## src/rtl/lsu_mem_ctrl_pkg.sv

```systemverilog
// lsu_mem_ctrl_pkg: shared widths, funct3 size codes and FSM encoding for the MEM-stage
// load/store controller.
package lsu_mem_ctrl_pkg;
    localparam int LSU_DATA_WIDTH = 32;
    localparam int LSU_ADDR_WIDTH = 32;
    localparam logic [2:0] F3_LB  = 3'b000;
    localparam logic [2:0] F3_LH  = 3'b001;
    localparam logic [2:0] F3_LW  = 3'b010;
    localparam logic [2:0] F3_LBU = 3'b100;
    localparam logic [2:0] F3_LHU = 3'b101;
    typedef enum logic [1:0] {IDLE = 2'd0, REQ = 2'd1, WAIT = 2'd2, DONE = 2'd3} state_t;
    typedef enum logic [1:0] {SZ_B = 2'd0, SZ_H = 2'd1, SZ_W = 2'd2} size_t;
    // Signed and unsigned variants share a size; every other code is a word access.
    function automatic size_t decode_size(input logic [2:0] funct3);
        return funct3 inside {F3_LB, F3_LBU} ? SZ_B : funct3 inside {F3_LH, F3_LHU} ? SZ_H : SZ_W;
    endfunction
endpackage

```

## src/rtl/lsu_lane_align.sv

```systemverilog
// lsu_lane_align: byte-lane steering for the data-memory port: byte enables, store-data
// replication, misalignment detection and right-alignment of returned load data.
module lsu_lane_align
    import lsu_mem_ctrl_pkg::*;
#(
    parameter int DATA_WIDTH = LSU_DATA_WIDTH
) (
    input  logic [2:0]            funct3,
    input  logic [1:0]            offset,
    input  logic [DATA_WIDTH-1:0] store_data,
    input  logic [1:0]            load_offset,
    input  logic [DATA_WIDTH-1:0] raw_rdata,
    output logic [3:0]            byte_en,
    output logic [DATA_WIDTH-1:0] store_lanes,
    output logic                  misaligned,
    output logic [DATA_WIDTH-1:0] aligned_rdata
);
    size_t size;
    always_comb begin
        size          = decode_size(funct3);
        byte_en       = size == SZ_B ? 4'b0001 << offset : size == SZ_H ? 4'b0011 << offset : 4'b1111;
        store_lanes   = size == SZ_B ? {4{store_data[7:0]}} : size == SZ_H ? {2{store_data[15:0]}} : store_data;
        misaligned    = (size == SZ_H && offset[0]) || (size == SZ_W && offset != 2'b00);
        aligned_rdata = raw_rdata >> {load_offset, 3'b000};
    end
endmodule

```

## src/rtl/lsu_mem_ctrl.sv

```systemverilog
// lsu_mem_ctrl: MEM-stage req/gnt/rvalid data-memory controller; stalls the pipeline while a
// transaction is outstanding and returns load data right-aligned to bit 0.
module lsu_mem_ctrl
    import lsu_mem_ctrl_pkg::*;
#(
    parameter int DATA_WIDTH = LSU_DATA_WIDTH,
    parameter int ADDR_WIDTH = LSU_ADDR_WIDTH
) (
    input  logic                  clk,
    input  logic                  rst,
    input  logic                  MEM_MemRead,
    input  logic                  MEM_MemWrite,
    input  logic [2:0]            MEM_Funct3,
    input  logic [ADDR_WIDTH-1:0] MEM_ALU_Result,
    input  logic [DATA_WIDTH-1:0] MEM_RS2_Data,
    output logic                  dmem_req,
    output logic                  dmem_we,
    output logic [ADDR_WIDTH-1:0] dmem_addr,
    output logic [3:0]            dmem_be,
    output logic [DATA_WIDTH-1:0] dmem_wdata,
    input  logic                  dmem_gnt,
    input  logic                  dmem_rvalid,
    input  logic [DATA_WIDTH-1:0] dmem_rdata,
    output logic [DATA_WIDTH-1:0] Mem_R_Data,
    output logic                  Mem_Stall,
    output logic                  Mem_Misaligned
);
    state_t                state;
    logic                  access;
    logic                  misaligned;
    logic [1:0]            load_offset;
    logic [3:0]            be_next;
    logic [DATA_WIDTH-1:0] wdata_next;
    logic [DATA_WIDTH-1:0] rdata_aligned;

    assign access = MEM_MemRead | MEM_MemWrite;

    lsu_lane_align #(.DATA_WIDTH(DATA_WIDTH)) u_align (
        .funct3        (MEM_Funct3),
        .offset        (MEM_ALU_Result[1:0]),
        .store_data    (MEM_RS2_Data),
        .load_offset   (load_offset),
        .raw_rdata     (dmem_rdata),
        .byte_en       (be_next),
        .store_lanes   (wdata_next),
        .misaligned    (misaligned),
        .aligned_rdata (rdata_aligned)
    );

    // Stall drops in DONE so the held instruction advances exactly once.
    assign Mem_Misaligned = state == IDLE && access && misaligned;
    assign Mem_Stall      = (state == IDLE && access && !misaligned) || state == REQ || state == WAIT;

    always_ff @(posedge clk or posedge rst) begin
        if (rst) begin
            state       <= IDLE;
            dmem_req    <= 1'b0;
            dmem_we     <= 1'b0;
            dmem_addr   <= '0;
            dmem_be     <= '0;
            dmem_wdata  <= '0;
            load_offset <= 2'b00;
            Mem_R_Data  <= '0;
        end else begin
            case (state)
                IDLE: if (access && !misaligned) begin
                    dmem_req    <= 1'b1;
                    dmem_we     <= MEM_MemWrite;
                    dmem_addr   <= {MEM_ALU_Result[ADDR_WIDTH-1:2], 2'b00};
                    dmem_be     <= be_next;
                    dmem_wdata  <= wdata_next;
                    load_offset <= MEM_ALU_Result[1:0];
                    state       <= REQ;
                end
                REQ: if (dmem_gnt) begin
                    dmem_req <= 1'b0;
                    state    <= dmem_we ? DONE : WAIT;
                end
                WAIT: if (dmem_rvalid) begin
                    Mem_R_Data <= rdata_aligned;
                    state      <= DONE;
                end
                default: state <= IDLE;
            endcase
        end
    end
endmodule

```

## config.mk

```make
export PLATFORM = asap7
export DESIGN_NAME = lsu_mem_ctrl
export DESIGN_NICKNAME = d
export VERILOG_FILES = /design/src/rtl/lsu_mem_ctrl_pkg.sv /design/src/rtl/lsu_lane_align.sv /design/src/rtl/lsu_mem_ctrl.sv
export SDC_FILE = /design/constraint.sdc
export NUM_CORES = 1
export LEC_CHECK = 0
export ABC_CLOCK_PERIOD_IN_PS = 376
export BUFFER_PORTS_ARGS = -buffer_cell BUFx2_ASAP7_75t_R
export CAP_MARGIN = 20
export CORE_UTILIZATION = 35
export CORNER = BC
export DETAILED_ROUTE_END_ITERATION = 10
export RECOVER_POWER = 100
export SKIP_CTS_REPAIR_TIMING = 1
export SLEW_MARGIN = 20
export SYNTH_ARGS = -nofsm -noshare
export SYNTH_HDL_FRONTEND = slang
export SYNTH_SLANG_ARGS = --single-unit
```

## constraint.sdc

```tcl
# times in ps, capacitances in fF
create_clock -name clk -period 376 [get_ports clk]
set_input_delay 18.8 -clock clk [delete_from_list [all_inputs] [get_ports clk]]
set_output_delay 18.8 -clock clk [all_outputs]
set_load 1 [all_outputs]
```

Word level (Yosys, flattened, before mapping)
Index checks and enable logic that the tools add are counted.
- eq/ne operators: 10
- shift-type cells: 3
- muxes and demuxes: 14
- bitwise logic cells: 1
- reductions and logical operators: 21
- operator list (cell ; number):
    2-to-1 mux 32 bit ; 2
    right shift 32 x 5 -> 32 bit ; 1
    2-to-1 mux 2 bit ; 5
    2-to-1 mux 4 bit ; 2
    nonzero test 2 bit ; 4
    equality test 3 bit (second input constant) ; 2
    logical AND 1 bit ; 6
    one-hot mux 2 bit (3 select lines) ; 1
    AND reduction 3 bit ; 2
    equality test 2 x 1 -> 1 bit (second input constant) ; 2
    equality test 2 bit (second input constant) ; 2
    zero test 2 bit ; 2
    inequality test 2 bit (second input constant) ; 2
    AND reduction 2 bit ; 2
    left shift 1 x 2 -> 4 bit (first input constant) ; 1
    left shift 2 x 2 -> 4 bit (first input constant) ; 1
    equality test 3 x 1 -> 1 bit (second input constant) ; 1
    zero test 3 bit ; 1
    logical OR 1 bit ; 3
    2-to-1 mux 1 bit ; 3
    inequality test 2 x 1 -> 1 bit (second input constant) ; 1
    one-hot mux 1 bit (2 select lines) ; 1
    zero test 1 bit ; 1
    OR 1 bit ; 1
- register bits: 104
- input bits: 105

Depth between registers and ports, before layout
- depth in word-level cells: 11
- mapped depth: 7
- depth with buffers taken out: 4

Hierarchy
Synthesis repeated with hierarchy kept, for this count alone.
- cells, all modules: 648
- area total of the unflattened synthesis: 86.445 um^2
- modules (own cells, without submodules) (module ; times used ; cells an instance ; area each (um^2) ; seq. area each (um^2)):
    lsu_mem_ctrl ; 1 ; 463 ; 67.870 ; 39.424
    lsu_lane_align ; 1 ; 185 ; 18.575 ; 0.000

Worst setup path after synthesis
OpenSTA, ideal clock, no wires.
- path kind: register to register
- from: register state[1]
- to: register dmem_addr[10]
- library setup time: 14.7 ps
- arrival: 170.3 ps
- required time: 361.3 ps
- slack: 191.0 ps
- stages on the path, launching flop included: 8
- path buffers: 3
- cell sequence: DFFASRHQNx1 > OA211x2 > BUFx6f > OAI21x1 > BUFx6f > BUFx6f > OR2x2 > OA21x2
- cells in the longest elaborated chain, start to end: 2
- RTL lines (element ; RTL line ; RTL):
    start, declared ; lsu_mem_ctrl.sv:28 ; state_t state;
    start signal, assigned ; lsu_mem_ctrl.sv:77 ; state <= dmem_we ? DONE : WAIT;
    zero test 2 bit ; lsu_mem_ctrl.sv:65 ; case (state)
    AND reduction 2 bit (no source line) ; - ;
    end signal, assigned ; lsu_mem_ctrl.sv:69 ; dmem_addr <= {MEM_ALU_Result[ADDR_WIDTH-1:2], 2'b00};
    end, declared ; lsu_mem_ctrl.sv:18 ; output logic [ADDR_WIDTH-1:0] dmem_addr,
Every way passes these cells.
A chain may end at the register's enable or synchronous reset.

Worst setup path in the final report
- from: register state[1]
- to: output Mem_Stall
- cells in the longest elaborated chain, start to end: 5
- elaborated cells on any way between the ends: 7
- classes of those cells: eq/ne: 2; reduce/logical: 5
- RTL lines (element ; RTL line ; RTL):
    zero test 2 bit ; lsu_mem_ctrl.sv:52 ; assign Mem_Stall = (state == IDLE && access && !misaligned) || state == REQ || state == WAIT;
    logical AND 1 bit (2 in series) ; lsu_mem_ctrl.sv:52 ;
    logical OR 1 bit ; lsu_mem_ctrl.sv:52 ;
    logical OR 1 bit * ; lsu_mem_ctrl.sv:52 ;
    end, declared ; lsu_mem_ctrl.sv:25 ; output logic Mem_Stall,
Every way passes the cells marked *; elsewhere a longest branch is shown, timed or not.

==> flow_summary.rst <==
.. list-table::
   :header-rows: 1

   * - Metric
     - Value
   * - Vias in the first global route
     - 5994
   * - I/O pin total
     - 209
   * - Most common flop cell mapped by yosys
     - DFFASRHQNx1
   * - Global route hottest layer
     - M2
   * - Worst supply voltage drop on vdd
     - 0.00450 V
   * - Top fanout value on the critical path
     - 30
   * - TritonCTS buffer count
     - 9
   * - Total of max-cap violations
     - 0
   * - Crit path capture
     - Mem_Stall
   * - Leading area contributor after synthesis
     - DFFASRHQNx1
   * - Final antenna-violating net count
     - 0
   * - Root Buffer Master
     - BUFx4
   * - Number of input and output port buffers inserted
     - 205
   * - Die height
     - 17.3 um
   * - Most numerous cell in the Yosys netlist
     - INVx1
   * - Post-route cell area
     - 109 um2
   * - Critical path endpoint category
     - output pin
   * - CTS tree
     - built
   * - Final weighted congestion of routability-driven global placement
     - 0.551
   * - Source-to-sink clock delay at the later pin of the worst-skew pair
     - 50 ps
   * - Congestion Overflow GR
     - 0
   * - Power per cell area
     - 19200 nW/um2
   * - Run status
     - finished clean
   * - Final total power
     - 2.09 mW
   * - Standard cell core area
     - 230 um2
   * - M3 track utilization from global routing
     - 14.5%
   * - Global-route wire length before repair
     - 3.09 mm
   * - Number of sinks driven by the clock tree
     - 104
   * - Largest net degree at the start of global routing
     - 49
   * - Share of the clock period used by the worst path after layout
     - 70.4%
   * - Number of nets at the end of the flow
     - 1073
   * - DR iter-0 viols
     - 141
   * - Overall track demand over capacity in global routing
     - 8.11%
   * - Total half-perimeter wirelength after legalization and detailed placement
     - 1.46 mm
   * - Sequential element share of the synthesized area
     - 48.2%
   * - Area share of the largest cell type after synthesis
     - 48.2%
   * - M2 track utilization from global routing
     - 19.0%
   * - Worst Reg2Reg Path Length in Cells
     - 5
   * - Placed instance area
     - 102 um2
   * - Commonest cells in the synthesized netlist
     - 119 x INVx1, 104 x DFFASRHQNx1, 70 x OA21x2, 67 x AND2x2, 59 x AO21x1
   * - Final min period
     - 265 ps
   * - Aggregate negative setup slack
     - 0 ps
   * - Via density per instance
     - 6.10
   * - Data arrival time of the critical path
     - 246 ps
   * - Clock Skews
     - 3.49 ps
   * - RSZ-0062 raised after global routing
     - false
   * - Crit start category
     - flop
   * - Number of distinct standard cells referenced by the synthesized netlist
     - 26
   * - Fill cell count
     - 1297
   * - Number of warnings reported in the yosys synthesis log
     - 1
   * - WHS
     - 1.91 ps
   * - Antenna diode instance count
     - 0
   * - Max H-tree Level
     - 3
   * - Gate count of the mapped netlist
     - 608
   * - Worst setup path class
     - reg2out
   * - Max-Slew Margin vs Limit
     - 39.7%
   * - Fraction of final layout cells with drive strength greater than 1
     - 51.3%
   * - Required time at the worst-slack endpoint
     - 357 ps
   * - Endpoint of the most critical register-to-register path
     - dmem_addr[13]$_DFFE_PP0P_
   * - Number of placement rows
     - 56
   * - Maximum clock rate
     - 3.78 GHz
   * - Initial standard-cell utilization of the core
     - 35.5%
   * - Worst slew pin tran
     - 193 ps
   * - Growth of design area from synthesis to finish
     - 33.3%
   * - Overall via count from detail_route
     - 6621
   * - Mean post-synth cell area
     - 0.135 um2
   * - Die area
     - 299 um2
   * - Wire length after detailed routing
     - 2.03 mm
   * - Number of register bits inferred by synthesis
     - 104
   * - Avg WL per Cell
     - 1.87 um
   * - Share of synthesized registers carrying an async set or reset
     - 100%
   * - CP Launch Point
     - state[1]$_DFFE_PP0P_
   * - Pleak
     - 54.4 nW
   * - Cell area after synthesis
     - 81.8 um2
   * - Cells after DPL
     - 998
   * - Number of slew-limit violations in the final report
     - 0
   * - Overall die width
     - 17.3 um
   * - Worst-case register-to-register setup slack
     - 130 ps
   * - Non-Filler Instances
     - 1085
   * - Total count of hold-check failures in the final report
     - 0
   * - GR M4 Demand/Resource
     - 3.15%
   * - Final setup fails
     - 0
   * - Number of buffers on the longest clock path
     - 2
   * - Cell types with the largest area share after synthesis
     - DFFASRHQNx1 48%, OA21x2 8.7%, AND2x2 7.2%, INVx1 6.4%, AO21x1 6.3%
   * - Post-route DRC violation count
     - 0
   * - Startpoint of the most critical register-to-register path
     - state[1]$_DFFE_PP0P_
   * - Clk pin slew, worst setup/hold paths
     - 23 ps
   * - Path class of the lowest-slack min-delay path
     - in2reg
   * - First-pass DRT Iterations
     - 3
==> state kept, by name (all words and copies together) (netlist names) <==
name         flops
dmem_addr       30
state            2
dmem_wdata      32
dmem_we          1
dmem_req         1
load_offset      2
dmem_be          4
Mem_R_Data      32
==> power breakdown <==
group | total [mW] | internal [mW] | switching (mW) | leakage, nW
combinational | 1.06 | 0.574 | 0.486 | 40.8
clock | 0.242 | 0.0918 | 0.150 | 1.35
sequential | 0.790 | 0.708 | 0.0818 | 12.2
==> how the worst min path moves through the flow <==
stage	depth (start not counted)	from	to
6_report	3	MEM_Funct3[0]	dmem_be[2]$_DFFE_PP0P_
5_1_grt	4	MEM_ALU_Result[4]	dmem_addr[4]$_DFFE_PP0P_
4_1_cts	2	dmem_gnt	dmem_req$_DFFE_PP0P_
3_5_place_dp	2	dmem_gnt	dmem_req$_DFFE_PP0P_
3_3_place_gp	2	dmem_gnt	dmem_req$_DFFE_PP0P_
2_1_floorplan	1	dmem_gnt	dmem_req$_DFFE_PP0P_
==> cell families (layout without fill, tap and decap cells) <==
family | count (synthesis) | in the layout | synth area share (%)
simple gates | 160 | 160 | 17.1
other cells | 2 | 106 | 0.107
compound gates | 182 | 182 | 23.7
flops | 104 | 104 | 48.2
xor+xnor | 2 | 2 | 0.392
buf+inv | 158 | 419 | 10.5
==> per-layer routing <==
layer,routed length [um],share of wire (%),vias to the layer above
M7,0,0,-
M6,0,0,0
M5,109,5.4,0
M4,195,9.6,114
M3,921,45,396
M2,808,40,3569
M1,-,-,2542
==> metrics by stage <==
step	worst slack (ps)	util [%]
finish	111	47.3
global route	101	47.3
CTS	105	45.1
detailed placement	135	44.3
global placement	134	44.3
floorplan	166	-
==> critical path: stages, from the launching register on <==
cell	delay, ps
DFFASRHQNx1	56
OA211x2	48
OA21x2	44
OR3x1	31
BUFx2	15
==> cell usage in the layout, fill, tap and decap left out, drive strengths merged, types with 12 or more instances in the layout <==
cell type  instances
OR2               49
BUF              295
AO21              59
DFFASRHQN        104
TIEHI            104
INV              123
NAND2             12
OR3               19
OAI21             12
OA21              70
AND2              67
==> area by class of cell <==
cell class | instances | area (um2) | area share (%)
sequential | 104 | 39.4 | 36.2
multi-input combinational | 344 | 33.7 | 30.9
timing repair buffer | 284 | 20.8 | 19.1
inverter | 119 | 5.21 | 4.78
tie | 106 | 4.64 | 4.25
tap | 112 | 3.27 | 3.00
clock buffer | 11 | 1.27 | 1.16
clock inverter | 5 | 0.685 | 0.629
No activity file was read; power rests on OpenSTA's default activity.
